Note: the PDK is modified. The flow below ran on IHP SG13G2 with a modified .lib file, in which the cells' delays, pin capacitances and power were randomly rescaled. The results are therefore not those of the original IHP SG13G2. The other PDK files (.lef, .gds, wire RC) are unchanged.

[src/rtl/dev_i2c_phy_bit.sv]
// Bit-level I2C master PHY: runs START/STOP/WRITE/READ as four quarter-bit phases off the scaler tick.
// Optional clock stretching support is enabled by defining DEV_I2C_PHY_STRETCH_EN.
module dev_i2c_phy_bit (
  input  logic       i_clk,
  input  logic       i_rst,
  input  logic       i_tick,
  input  logic       i_cmd_valid,
  output logic       o_cmd_ready,
  input  logic [1:0] i_cmd,
  input  logic       i_cmd_bit,
  output logic       o_rsp_valid,
  output logic       o_rsp_bit,
  output logic       o_rsp_arb,
  input  logic       i_scl,
  input  logic       i_sda,
  output logic       o_scl_oe,
  output logic       o_sda_oe
);

  typedef enum logic [2:0] {IDLE, P0, P1, P2, P3} state_t;

  localparam logic [1:0] CMD_START = 2'b00;
  localparam logic [1:0] CMD_STOP  = 2'b01;
  localparam logic [1:0] CMD_WRITE = 2'b10;

  state_t     state, state_nxt;
  logic [1:0] cmd, cmd_nxt;
  logic       wbit, wbit_nxt;
  logic [1:0] scl_sync, sda_sync;
  logic       scl, sda, adv;
  logic       scl_oe_nxt, sda_oe_nxt;
  logic       rsp_valid_nxt, rsp_bit_nxt, rsp_arb_nxt;

  assign scl = scl_sync[1];
  assign sda = sda_sync[1];

  // (scl_oe, sda_oe) for a given command and phase
  function automatic logic [1:0] drive(input logic [1:0] c, input logic b, input state_t p);
    case (c)
      CMD_START: case (p)
        P0:      return 2'b00;
        P1, P2:  return 2'b01;
        default: return 2'b11;
      endcase
      CMD_STOP: case (p)
        P0:      return 2'b11;
        P1, P2:  return 2'b01;
        default: return 2'b00;
      endcase
      CMD_WRITE: case (p)
        P0, P3:  return {1'b1, ~b};
        default: return {1'b0, ~b};
      endcase
      default: case (p)
        P0, P3:  return 2'b10;
        default: return 2'b00;
      endcase
    endcase
  endfunction

  always_ff @(posedge i_clk) begin
    if (i_rst) begin
      scl_sync <= 2'b11;
      sda_sync <= 2'b11;
    end else begin
      scl_sync <= {scl_sync[0], i_scl};
      sda_sync <= {sda_sync[0], i_sda};
    end
  end

`ifdef DEV_I2C_PHY_STRETCH_EN
  // a slave holding SCL low while the high half is due swallows the tick
  assign adv = i_tick & (scl | ((state != P1) & (state != P2)));
`else
  logic unused_scl;
  assign unused_scl = scl;
  assign adv = i_tick;
`endif

  assign o_cmd_ready = (state == IDLE);

  always_comb begin
    state_nxt     = state;
    cmd_nxt       = cmd;
    wbit_nxt      = wbit;
    scl_oe_nxt    = o_scl_oe;
    sda_oe_nxt    = o_sda_oe;
    rsp_valid_nxt = 1'b0;
    rsp_bit_nxt   = o_rsp_bit;
    rsp_arb_nxt   = o_rsp_arb;
    case (state)
      IDLE: if (i_cmd_valid) begin
        state_nxt = P0;
        cmd_nxt   = i_cmd;
        wbit_nxt  = i_cmd_bit;
        {scl_oe_nxt, sda_oe_nxt} = drive(i_cmd, i_cmd_bit, P0);
      end
      P0: if (adv) begin
        if (cmd == CMD_START && !sda) begin
          state_nxt = IDLE;
          {scl_oe_nxt, sda_oe_nxt} = 2'b00;
          rsp_valid_nxt = 1'b1;
          rsp_arb_nxt   = 1'b1;
        end else begin
          state_nxt = P1;
          {scl_oe_nxt, sda_oe_nxt} = drive(cmd, wbit, P1);
        end
      end
      P1: if (adv) begin
        state_nxt = P2;
        {scl_oe_nxt, sda_oe_nxt} = drive(cmd, wbit, P2);
      end
      P2: if (adv) begin
        rsp_bit_nxt = sda;
        if (cmd == CMD_WRITE && wbit && !sda) begin
          state_nxt = IDLE;
          {scl_oe_nxt, sda_oe_nxt} = 2'b00;
          rsp_valid_nxt = 1'b1;
          rsp_arb_nxt   = 1'b1;
        end else begin
          state_nxt = P3;
          {scl_oe_nxt, sda_oe_nxt} = drive(cmd, wbit, P3);
        end
      end
      P3: if (adv) begin
        state_nxt     = IDLE;
        rsp_valid_nxt = 1'b1;
        rsp_arb_nxt   = 1'b0;
      end
      default: state_nxt = IDLE;
    endcase
  end

  always_ff @(posedge i_clk) begin
    if (i_rst) begin
      state       <= IDLE;
      cmd         <= 2'b00;
      wbit        <= 1'b0;
      o_scl_oe    <= 1'b0;
      o_sda_oe    <= 1'b0;
      o_rsp_valid <= 1'b0;
      o_rsp_bit   <= 1'b0;
      o_rsp_arb   <= 1'b0;
    end else begin
      state       <= state_nxt;
      cmd         <= cmd_nxt;
      wbit        <= wbit_nxt;
      o_scl_oe    <= scl_oe_nxt;
      o_sda_oe    <= sda_oe_nxt;
      o_rsp_valid <= rsp_valid_nxt;
      o_rsp_bit   <= rsp_bit_nxt;
      o_rsp_arb   <= rsp_arb_nxt;
    end
  end

endmodule

[config.mk]
export PLATFORM = ihp-sg13g2
export DESIGN_NAME = dev_i2c_phy_bit
export DESIGN_NICKNAME = d
export VERILOG_FILES = /design/src/rtl/dev_i2c_phy_bit.sv
export SDC_FILE = /design/constraint.sdc
export NUM_CORES = 1
export LEC_CHECK = 0
export BUFFER_PORTS_ARGS = -buffer_cell sg13g2_buf_2
export CAP_MARGIN = 40
export CORE_AREA = 25 25 88 91
export DETAILED_ROUTE_END_ITERATION = 7
export DIE_AREA = 0 0 113 116
export GPL_ROUTABILITY_DRIVEN = 0
export LIB_FILES = /design/modified/sg13g2_stdcell_typ_1p20V_25C.lib
export SETUP_SLACK_MARGIN = 0.05
export SLEW_MARGIN = 20
export SYNTH_ARGS = -nofsm -noshare
export SYNTH_HDL_FRONTEND = slang
export SYNTH_SLANG_ARGS = --single-unit
[constraint.sdc]
create_clock -name i_clk -period 2.1 [get_ports i_clk]
set_input_delay 0.21 -clock i_clk [delete_from_list [all_inputs] [get_ports i_clk]]
set_output_delay 0.21 -clock i_clk [all_outputs]
set_load 0.1 [all_outputs]
[ihp-sg13g2_excerpts/config.mk]
# Excerpt of ihp-sg13g2/config.mk
# The design's config.mk overrides what is set with ?=.
export DONT_USE_CELLS += \
sg13g2_lgcp_1 \
sg13g2_sighold \
sg13g2_slgcp_1 \
sg13g2_dfrbp_2
export IO_PLACER_V ?= Metal2
export IO_PLACER_H ?= Metal3
export MIN_ROUTING_LAYER    ?= Metal2
export MAX_ROUTING_LAYER    ?= Metal5
[ihp-sg13g2_excerpts/tech.lef]
# Excerpt of ihp-sg13g2/lef/sg13g2_tech.lef
LAYER Metal1
  TYPE ROUTING ;
  DIRECTION HORIZONTAL ;
  PITCH 0.42 ;
  WIDTH 0.16 ;
END Metal1
LAYER Metal2
  TYPE ROUTING ;
  DIRECTION VERTICAL ;
  PITCH 0.48 ;
  WIDTH 0.20 ;
END Metal2
LAYER Metal3
  TYPE ROUTING ;
  DIRECTION HORIZONTAL ;
  PITCH 0.42 ;
  WIDTH 0.20 ;
END Metal3
LAYER Metal4
  TYPE ROUTING ;
  DIRECTION VERTICAL ;
  PITCH 0.48 ;
  WIDTH 0.20 ;
END Metal4
LAYER Metal5
  TYPE ROUTING ;
  DIRECTION HORIZONTAL ;
  PITCH 0.42 ;
  WIDTH 0.20 ;
END Metal5
# Excerpt of ihp-sg13g2/lef/sg13g2_stdcell.lef
SITE CoreSite
  CLASS CORE ;
  SIZE 0.48 BY 3.78 ;
END CoreSite
[ihp-sg13g2_excerpts/setRC.tcl]
# Excerpt of ihp-sg13g2/setRC.tcl
# Resistance in kohm and capacitance in pF, per um of wire. Final timing uses extracted values instead.
set_layer_rc -layer Metal2 -resistance 2.53519E-03 -capacitance 1.69121E-04
set_layer_rc -layer Metal3 -resistance 1.54329E-03 -capacitance 1.82832E-04
set_layer_rc -layer Metal4 -resistance 6.31424E-04 -capacitance 1.66454E-04
set_layer_rc -layer Metal5 -resistance 6.84051E-04 -capacitance 8.57431E-05
set_wire_rc -signal -resistance 2.07259E-03 -capacitance 1.73072E-04
set_wire_rc -clock -resistance 2.48603E-03 -capacitance 1.44812E-04
[ihp-sg13g2_excerpts/modified/cells.lib]
/* Modified .lib (not the original IHP SG13G2 values) */
/* Excerpt of the modified library that the flow read. Cells: for some kinds of gate, the type with
   the most instances after synthesis of run 1. It also covers part of the worst setup path after
   synthesis of run 1. Some of that path's arcs have their delay table, with only the index points
   near the path's slews and loads. Further tables are examples, with their first few index points
   only. Everything else is left out. */
/* /design/modified/sg13g2_stdcell_typ_1p20V_25C.lib (modified) */
library (sg13g2_stdcell_typ_1p20V_25C) {
  delay_model : table_lookup;
  capacitive_load_unit (1,pf);
  leakage_power_unit : "1pW";
  time_unit : "1ns";
  voltage_unit : "1V";
  input_threshold_pct_fall : 50;
  input_threshold_pct_rise : 50;
  nom_voltage : 1.2;
  output_threshold_pct_fall : 50;
  output_threshold_pct_rise : 50;
  slew_lower_threshold_pct_fall : 20;
  slew_lower_threshold_pct_rise : 20;
  slew_upper_threshold_pct_fall : 80;
  slew_upper_threshold_pct_rise : 80;
  power_lut_template (POWER_7x7ds1) {
    variable_1 : input_transition_time;
    variable_2 : total_output_net_capacitance;
  }
  lu_table_template (TIMING_DELAY_7x7ds1) {
    variable_1 : input_net_transition;
    variable_2 : total_output_net_capacitance;
  }
  power_lut_template (passive_POWER_7x1ds1) {
    variable_1 : input_transition_time;
  }
  cell (sg13g2_a21oi_1) {
    area : 9.072;
    cell_leakage_power : 264.442;
    pin (Y) {
      direction : "output";
      function : "!((A1*A2)+B1)";
      max_capacitance : 0.3;
      timing () {
        related_pin : "A2";
        timing_sense : negative_unate;
        timing_type : combinational;
        cell_fall (TIMING_DELAY_7x7ds1) {
          index_1 ("0.0186, 0.0966, 0.174");
          index_2 ("0.001, 0.0234, 0.039");
          values ( \
            "0.0817684, 0.258514, 0.378213", \
            "0.135622, 0.32834, 0.449032", \
            "0.171023, 0.388816, 0.514366" \
          );
        }
      }
      internal_power () {
        related_pin : "B1";
        rise_power (POWER_7x7ds1) {
          index_1 ("0.0186, 0.0966, 0.174");
          index_2 ("0.001, 0.0234, 0.039");
          values ( \
            "0.00218273, 0.00261823, 0.00257806", \
            "0.00212488, 0.00237601, 0.00242276", \
            "0.00227476, 0.0023015, 0.00235942" \
          );
        }
      }
    }
    pin (A1) {
      direction : "input";
      capacitance : 0.00289336;
    }
    pin (A2) {
      direction : "input";
      capacitance : 0.00292751;
    }
    pin (B1) {
      direction : "input";
      capacitance : 0.00276316;
    }
  }
  cell (sg13g2_and2_1) {
    area : 9.072;
    cell_leakage_power : 341.273;
    pin (X) {
      direction : "output";
      function : "(A*B)";
      max_capacitance : 0.3;
      timing () {
        related_pin : "A";
        timing_sense : positive_unate;
        timing_type : combinational;
        cell_rise (TIMING_DELAY_7x7ds1) {
          index_1 ("0.0186, 0.0966, 0.174");
          index_2 ("0.001, 0.0234");
          values ( \
            "0.100109, 0.203974", \
            "0.148716, 0.25405", \
            "0.180613, 0.287194" \
          );
        }
      }
    }
    pin (A) {
      direction : "input";
      capacitance : 0.00279682;
    }
    pin (B) {
      direction : "input";
      capacitance : 0.00278973;
    }
  }
  cell (sg13g2_buf_16) {
    area : 45.36;
    cell_leakage_power : 3671.28;
    pin (X) {
      direction : "output";
      function : "A";
      max_capacitance : 4.8;
      timing () {
        related_pin : "A";
        timing_sense : positive_unate;
        timing_type : combinational;
        cell_fall (TIMING_DELAY_7x7ds1) {
          index_1 ("0.0966, 0.174, 0.3294");
          index_2 ("0.001, 0.3744, 0.624");
          values ( \
            "0.145228, 0.243438, 0.29515", \
            "0.180882, 0.282053, 0.333939", \
            "0.232452, 0.340643, 0.392666" \
          );
        }
      }
    }
    pin (A) {
      direction : "input";
      capacitance : 0.0197779;
    }
  }
  cell (sg13g2_dfrbpq_1) {
    area : 48.9888;
    cell_leakage_power : 867.877;
    pin (Q) {
      direction : "output";
      function : "IQ";
      max_capacitance : 0.3;
      timing () {
        related_pin : "CLK";
        timing_sense : non_unate;
        timing_type : rising_edge;
        cell_fall (TIMING_DELAY_7x7ds1) {
          index_1 ("0.0186, 0.0966");
          index_2 ("0.001, 0.0234");
          values ( \
            "0.245313, 0.332498", \
            "0.305111, 0.392496" \
          );
        }
      }
    }
    pin (CLK) {
      direction : "input";
      capacitance : 0.00326822;
      internal_power () {
        rise_power (passive_POWER_7x1ds1) {
          index_1 ("0.0186, 0.0966, 0.174");
          values ( \
            "0.00894791, 0.00863501, 0.00865639" \
          );
        }
      }
    }
    pin (D) {
      direction : "input";
      capacitance : 0.00167515;
    }
    pin (RESET_B) {
      direction : "input";
      capacitance : 0.00600226;
    }
    ff (IQ,IQN) {
      clear : "RESET_B'";
      clocked_on : "CLK";
      next_state : "D";
    }
  }
  cell (sg13g2_inv_1) {
    area : 5.4432;
    cell_leakage_power : 103.955;
    pin (Y) {
      direction : "output";
      function : "!(A)";
      max_capacitance : 0.3;
      timing () {
        related_pin : "A";
        timing_sense : negative_unate;
        timing_type : combinational;
        cell_rise (TIMING_DELAY_7x7ds1) {
          index_1 ("0.0186, 0.0966, 0.174");
          index_2 ("0.001, 0.0234");
          values ( \
            "0.0236494, 0.0976314", \
            "0.0458084, 0.146486", \
            "0.0568782, 0.185185" \
          );
        }
      }
    }
    pin (A) {
      direction : "input";
      capacitance : 0.00341227;
    }
  }
  cell (sg13g2_mux2_1) {
    area : 18.144;
    cell_leakage_power : 504.995;
    pin (X) {
      direction : "output";
      function : "(!S*A0)+(S*A1)";
      max_capacitance : 0.3;
      timing () {
        related_pin : "A0";
        timing_sense : positive_unate;
        timing_type : combinational;
        cell_rise (TIMING_DELAY_7x7ds1) {
          index_1 ("0.0186, 0.0966, 0.174");
          index_2 ("0.001, 0.0234, 0.039");
          values ( \
            "0.0972031, 0.184091, 0.238706", \
            "0.140898, 0.228195, 0.282929", \
            "0.170631, 0.259027, 0.313937" \
          );
        }
      }
    }
    pin (A0) {
      direction : "input";
      capacitance : 0.00305861;
    }
    pin (A1) {
      direction : "input";
      capacitance : 0.00317307;
    }
    pin (S) {
      direction : "input";
      capacitance : 0.00555534;
    }
  }
  cell (sg13g2_nand2_1) {
    area : 7.2576;
    cell_leakage_power : 224.238;
    pin (Y) {
      direction : "output";
      function : "!(A*B)";
      max_capacitance : 0.3;
      timing () {
        related_pin : "B";
        timing_sense : negative_unate;
        timing_type : combinational;
        cell_rise (TIMING_DELAY_7x7ds1) {
          index_1 ("0.174, 0.3294");
          index_2 ("0.001, 0.0234");
          values ( \
            "0.0929724, 0.237021", \
            "0.118513, 0.313515" \
          );
        }
      }
    }
    pin (A) {
      direction : "input";
      capacitance : 0.00277049;
    }
    pin (B) {
      direction : "input";
      capacitance : 0.002859;
    }
  }
  cell (sg13g2_nor3_1) {
    area : 9.072;
    cell_leakage_power : 222.497;
    pin (Y) {
      direction : "output";
      function : "!(A+B+C)";
      max_capacitance : 0.3;
      timing () {
        related_pin : "C";
        timing_sense : negative_unate;
        timing_type : combinational;
        cell_rise (TIMING_DELAY_7x7ds1) {
          index_1 ("0.0186, 0.0966");
          index_2 ("0.0648, 0.108, 0.18");
          values ( \
            "0.716969, 1.15466, 1.88471", \
            "0.752433, 1.19181, 1.92084" \
          );
        }
      }
      internal_power () {
        related_pin : "C";
        rise_power (POWER_7x7ds1) {
          index_1 ("0.0186, 0.0966");
          index_2 ("0.001, 0.0234");
          values ( \
            "0.00213656, 0.00237158", \
            "0.00203946, 0.00221727" \
          );
        }
      }
    }
    pin (A) {
      direction : "input";
      capacitance : 0.00319164;
    }
    pin (B) {
      direction : "input";
      capacitance : 0.0032036;
    }
    pin (C) {
      direction : "input";
      capacitance : 0.00307269;
    }
  }
  cell (sg13g2_o21ai_1) {
    area : 9.072;
    cell_leakage_power : 319.133;
    pin (Y) {
      direction : "output";
      function : "!((A1+A2)*B1)";
      max_capacitance : 0.3;
      timing () {
        related_pin : "A1";
        timing_sense : negative_unate;
        timing_type : combinational;
        cell_rise (TIMING_DELAY_7x7ds1) {
          index_1 ("0.0186, 0.0966, 0.174");
          index_2 ("0.001, 0.0234");
          values ( \
            "0.114299, 0.382402", \
            "0.163046, 0.437815", \
            "0.194742, 0.485238" \
          );
        }
      }
    }
    pin (A1) {
      direction : "input";
      capacitance : 0.00414701;
    }
    pin (A2) {
      direction : "input";
      capacitance : 0.00410894;
    }
    pin (B1) {
      direction : "input";
      capacitance : 0.00394784;
    }
  }
  cell (sg13g2_or2_1) {
    area : 9.072;
    cell_leakage_power : 149.363;
    pin (X) {
      direction : "output";
      function : "(A+B)";
      max_capacitance : 0.3;
      timing () {
        related_pin : "A";
        timing_sense : positive_unate;
        timing_type : combinational;
        cell_rise (TIMING_DELAY_7x7ds1) {
          index_1 ("0.0186, 0.0966");
          index_2 ("0.001, 0.0234");
          values ( \
            "0.0738404, 0.160267", \
            "0.122525, 0.209637" \
          );
        }
      }
    }
    pin (A) {
      direction : "input";
      capacitance : 0.00234531;
    }
    pin (B) {
      direction : "input";
      capacitance : 0.00218226;
    }
  }
  cell (sg13g2_tiehi) {
    area : 7.2576;
    cell_leakage_power : 139.939;
    pin (L_HI) {
      direction : "output";
      function : "1";
    }
  }
}
(results with the modified .lib)
Cells and area after synthesis of run 1, for the excerpt's cell types.
Instances and area: dfrbpq_1 (count 13, total area 636.9 µm²); a21oi_1 (count 8, total area 72.6 µm²); nand2_1 (count 7, total area 50.8 µm²); inv_1 (count 7, total area 38.1 µm²); nor3_1 (count 6, total area 54.4 µm²); or2_1 (count 5, total area 45.4 µm²); o21ai_1 (count 4, total area 36.3 µm²); mux2_1 (count 3, total area 54.4 µm²); buf_16 (count 1, total area 45.4 µm²); and2_1 (count 1, total area 9.1 µm²); tiehi (count 1, total area 7.3 µm²); types not in the excerpt (12) (count 28, total area 312.0 µm²); total (count 84, total area 1362.5 µm²).

Slew, load and delay along the worst setup path after synthesis of run 1. OpenSTA, ideal clock, no wires.

Kind: register to register. Clock arrival at the launching flip-flop: 0.0000 ns.

Arcs: dfrbpq_1 (arc CLK -> Q, edge in and out rise -> fall, input slew 0.0000 ns, load 0.0228 pF, arc delay 0.3158 ns); buf_16 (arc A -> X, edge in and out fall -> fall, input slew 0.1224 ns, load 0.0356 pF, arc delay 0.1663 ns); nor3_1 (arc C -> Y, edge in and out fall -> rise, input slew 0.0383 ns, load 0.1160 pF, arc delay 1.2447 ns); nand2_1 (arc B -> Y, edge in and out rise -> fall, input slew 1.6688 ns, load 0.0082 pF, arc delay 0.3871 ns); nand2_1 (arc B -> Y, edge in and out fall -> rise, input slew 0.3270 ns, load 0.0030 pF, arc delay 0.1352 ns); a21oi_1 (arc A2 -> Y, edge in and out rise -> fall, input slew 0.1078 ns, load 0.0017 pF, arc delay 0.1468 ns).

Arrival: 2.3960 ns. Required time: 1.8666 ns. Slack: -0.5294 ns.

(results with the modified .lib)
==> metrics.csv, run 1 <==
metric,value,unit
cts_tree,built,
rows,17,
routed_wirelength,2270,um
arrival,1.58,ns
reg2reg_from,state[0]$_SDFFE_PP0P_,
min_to,o_rsp_bit$_SDFFE_PP0P_,
min_from,i_rst,
vias,626,
die_h,116,um
ys_warn_count,1,
drcViolationCount,0,
cts_hold_buffers,0,
reg2regPathDepth,4,
slowest_delay,0.45,ns
maxCapViolCount,0,
yosysTopAreaCellShare,46.7,%
post-dp-hpwl,1820,um
finalSetupViolCount,0,
cellPowerDensity,295,nW/um^2
multi_input_area,597,um^2
root_buffer,buf_2,
synthCells,84,
cts_inserted_buffers,3,
clk-insertion-delay-late,0.27,ns
drt_pass1_iterations,4,
grt_pass1_wl,3920,um
synth_top_flop_cell,dfrbpq_1,
cp_top_family,buffers and inverters,
cts_max_level,1,
slew_viol_final,0,
drive_above_1_share,16.8,%
total_power,0.457,mW
worstPathRequired,1.89,ns
post-cts-setup-buffers,0,
dieArea,13100,um^2
ys_types,23,
path_class,register to primary output,
viasPerCell,5.54,
start_kind,register,
cp_num_buf_inv,2,
n_tap_cell,0,
outcome,"complete, no violations",
antenna_found_initial,0,
wl_metal3,1090,um
die_w,113,um
area_delta_synth_final,13.6,%
cp_slowest_cell,dfrbpq_1,
fin_tns_setup,0,ns
hold_violations,0,
regToRegEndpoint,o_scl_oe$_SDFFE_PP0P_,
drtAntennaViolNets,0,
vdd_ir_drop_max,0.00217,V
syn_area_per_cell,16.2,um^2
worstMarginPinSlew,0.313,ns
timing.final.crit_share,85.2,%
register_area,639,um^2
grt_pass1_vias,645,
critPathMaxFanout,8,
core-area,4010,um^2
cts_buffer_depth,2,
wl_metal2,1140,um
clkSinkCount,13,
wl_per_cell,20.1,um
antennaDiodeCount,0,
synthTopCellsByArea,"dfrbpq_1 47%, a221oi_1 6.4%, a21oi_1 5.3%",
min_path_cells,2,
hp-class,primary input to register,
port_buffers,13,
leakage,374,nW
rrSetupSlack,0.33,ns
yosysSeqAreaShare,46.7,%
grt_setup_unrepaired,no,
route.metal4.wl,41,um
grt_use_total,2.74,%
synth-seq-cells,13,
yosys.area.top_type,dfrbpq_1,
grt_max_degree,9,
ios,15,
fmax,559,MHz
fillers,269,
drv_fanout,0,
clkTransAtPathRegs,0.12,ns
overflow,0,
finalInstanceArea,1550,um^2
utilization,38.6,%
start_util,34.0,%
placed_area,1510,um^2
synth_area,1360,um^2
fin_skew,0.00153,ns
slew_headroom,87.5,%
cp_cell_sequence,"buf_1, nor3_2, buf_2",
nets,123,
critPathCaptureType,primary output,
cts_resized,0,
period_needed,1.79,ns
drt_iter0_drc,92,
per-stage QoR:
step / hold WS (ns) / instances / worst slack (ns)
detailed placement: 0.430 / 109 / 0.336
global route: 0.131 / 113 / 0.146
global placement: 0.423 / 109 / 0.418
CTS: 0.148 / 113 / 0.269
floorplan: 0.311 / 96 / 0.186
finish: 0.161 / 113 / 0.310
area by class of cell:
| cell class | instances | area share (%) |
|---|---|---|
| Clock buffer | 3 | 1.76 |
| Timing Repair Buffer | 17 | 9.50 |
| Tie cell | 13 | 6.10 |
| Clock inverter | 1 | 0.352 |
| Sequential cell | 13 | 41.3 |
| Inverter | 7 | 2.46 |
| Multi-Input combinational cell | 59 | 38.6 |
worst reg2reg max path: stages, from the launching register on:
cell      delay (ns)
dfrbpq_1        0.48
a21oi_1         0.23
a21oi_1         0.23
a221oi_1        0.24
a221oi_1        0.33
power by group:
part           internal, mW  switching, mW  total, mW
registers             0.278        0.00922      0.288
logic                0.0260         0.0635     0.0895
clock network        0.0255         0.0543     0.0802
total                 0.330          0.127      0.457
cell usage in the layout (no fill, tap or decap), drive strengths merged:
cell type / instances
a21o: 1
a21oi: 8
a221oi: 6
a22oi: 2
and2: 1
buf: 20
dfrbpq: 13
inv: 8
mux2: 3
nand2: 8
nand2b: 4
nand3: 5
nand4: 1
nor2: 2
nor2b: 3
nor3: 6
o21ai: 4
or2: 5
tiehi: 13
worst max path at each step:
stage / from / end / slack, ns / cells past startpoint
after floorplan: state[1]$_SDFFE_PP0P_ / o_scl_oe$_SDFFE_PP0P_ / 0.19 / 4
after global placement: state[1]$_SDFFE_PP0P_ / o_sda_oe$_SDFFE_PP0P_ / 0.42 / 4
after detailed placement: state[1]$_SDFFE_PP0P_ / o_sda_oe$_SDFFE_PP0P_ / 0.34 / 4
after CTS: state[1]$_SDFFE_PP0P_ / o_sda_oe$_SDFFE_PP0P_ / 0.27 / 4
after global routing: state[0]$_SDFFE_PP0P_ / o_sda_oe$_SDFFE_PP0P_ / 0.15 / 4
final: state[0]$_SDFFE_PP0P_ / o_cmd_ready / 0.31 / 3
synth_stat cells, types with 2 or more instances:
master and n:
a21oi_1 8, a221oi_1 6, a22oi_1 2, dfrbpq_1 13, inv_1 7, mux2_1 3
nand2_1 7, nand2b_1 4, nand3_1 5, nor2_1 2, nor2b_1 3, nor3_1 6
o21ai_1 4, or2_1 5
registers in the layout (all words and copies together), names as in the netlist:
register and cells:
cmd 2, o_rsp_valid 1, state 3, sda_sync 2, o_rsp_bit 1, o_rsp_arb 1, wbit 1, o_sda_oe 1
o_scl_oe 1
layer usage:
metal	share of wire, %	global-route usage, %
Metal3	48	4.62
Metal4	1.8	0
Metal2	50	6.50
Metal5	0	0
cells by family after synthesis:
group                  Yosys count  share of synthesized area, %
flip-flops                      13                          46.7
multiplexers                     3                          3.99
buffers and inverters           11                          9.45
AO/OA/AOI/OAI                   21                          16.9
other                            1                         0.533
AND/OR/NAND/NOR                 35                          22.4
(Power assumes the default switching activity.)
==> run 2, diff against run 1 <==
==> constraint.sdc (replaced) <==
create_clock -name i_clk -period 2.1 [get_ports i_clk]
set_input_delay 0.42 -clock i_clk [delete_from_list [all_inputs] [get_ports i_clk]]
set_output_delay 0.42 -clock i_clk [all_outputs]
set_load 0.1 [all_outputs]
(results with the modified .lib)
==> metrics.csv, run 2 (synthesis gave the netlist of run 1 again) <==
metric,value,unit
critPathCaptureType,primary output,
fin_tns_setup,0,ns
finalInstanceArea,1560,um^2
port_buffers,13,
busiest_layer,Metal2,
timing.final.crit_share,93.6,%
start_kind,register,
start_util,34.0,%
slowest_delay,0.46,ns
drive_above_1_share,16.8,%
vdd_ir_drop_max,0.00146,V
cts_max_level,1,
post-dp-hpwl,1810,um
finalNonFillerCells,113,
routed_wirelength,2350,um
dieArea,13100,um^2
finalSetupViolCount,0,
nets,123,
cp_top_family,buffers and inverters,
cts_inserted_buffers,3,
cellPowerDensity,299,nW/um^2
placed_area,1510,um^2
drt_pass1_iterations,4,
grt_pass1_wl,3760,um
metal4_usage,0,%
slew_viol_final,0,
arrival,1.55,ns
outcome,"complete, no violations",
critPathMaxFanout,7,
rows,17,
ios,15,
core-area,4010,um^2
root_buffer,buf_2,
final_common_cell,buf_2,
period_needed,1.97,ns
die_h,116,um
cp_num_buf_inv,2,
gr-usage-metal2,6.93,%
maxCapViolCount,0,
grt_max_degree,9,
cts_hold_buffers,0,
utilization,39.0,%
worstPathRequired,1.68,ns
largestRegisters,"state (3), cmd (2), sda_sync (2)",
dp.cells,109,
hp-class,primary input to register,
area_delta_synth_final,14.6,%
overflow,0,
largest_register,state,
use_metal3,4.06,%
setup_ws,0.134,ns
fillers,260,
clkSinkCount,13,
n_tap_cell,0,
cts_tree,built,
cp_slowest_cell,dfrbpq_1,
drcViolationCount,0,
leakage,376,nW
antenna_found_initial,0,
grt_pass1_vias,602,
largest_register_ff_count,3,
grt_setup_unrepaired,yes,
final_cell_mix,"15 x buf_2, 13 x tiehi, 12 x dfrbpq_1, 8 x a21oi_1, 8 x inv_1",
viasPerCell,5.62,
drt_iter0_drc,101,
path_class,register to primary output,
hold_violations,0,
drtAntennaViolNets,0,
antennaDiodeCount,0,
wl_per_cell,20.8,um
cts_buffer_depth,2,
drv_fanout,0,
fin_skew,0.0159,ns
clkTransAtPathRegs,0.13,ns
vias,635,
slew_headroom,87.5,%
grt_use_total,2.68,%
cp_cell_sequence,"buf_1, nor3_2, buf_8",
clk-insertion-delay-late,0.29,ns
worstMarginPinSlew,0.314,ns
preCtsSetupSlack,0.360,ns
fmax,509,MHz
die_w,113,um
run 2: where the power goes:
group	total (mW)	switching [mW]	internal, mW
combinational	0.0947	0.0655	0.0291
sequential	0.287	0.00846	0.278
clock	0.0858	0.0599	0.0256
run 2: path summary, 6_finish.rpt:
check                          from                      to  slack [ns]  cells past startpoint
min                           i_rst  o_rsp_bit$_SDFFE_PP0P_        0.38                      2
min reg2reg  sda_sync[0]$_SDFF_PP1_  sda_sync[1]$_SDFF_PP1_        0.47                      1
max           state[1]$_SDFFE_PP0P_             o_cmd_ready        0.13                      3
max reg2reg   state[1]$_SDFFE_PP0P_   o_sda_oe$_SDFFE_PP0P_        0.32                      4
run 2: final cells by class:
| class | count | area, um^2 | share of cell area (%) |
|---|---|---|---|
| clock inverters | 1 | 5.44 | 0.348 |
| repair buffers | 17 | 161 | 10.3 |
| tie cells | 13 | 94.3 | 6.04 |
| clock buffers | 3 | 27.2 | 1.74 |
| flip-flops and latches | 13 | 639 | 40.9 |
| inverters | 7 | 38.1 | 2.44 |
| multi-input cells | 59 | 597 | 38.2 |
run 2: metrics by stage:
step                hold WS (ns)  power (mW)
finish                     0.376       0.467
CTS                        0.366       0.468
global placement           0.423       0.383
global route               0.356       0.492
detailed placement         0.426       0.385
floorplan                  0.419       0.369
run 2: what timing repair did:
item                       in CTS  in global routing
setup endpoints to repair       1                  2
resized for setup               1                  2
setup buffers                   0                  0
run 2: routing by layer:
metal	wire length, um	vias up
Metal2	1180	267
Metal1	-	351
Metal4	90	0
Metal5	0	-
Metal3	1080	17
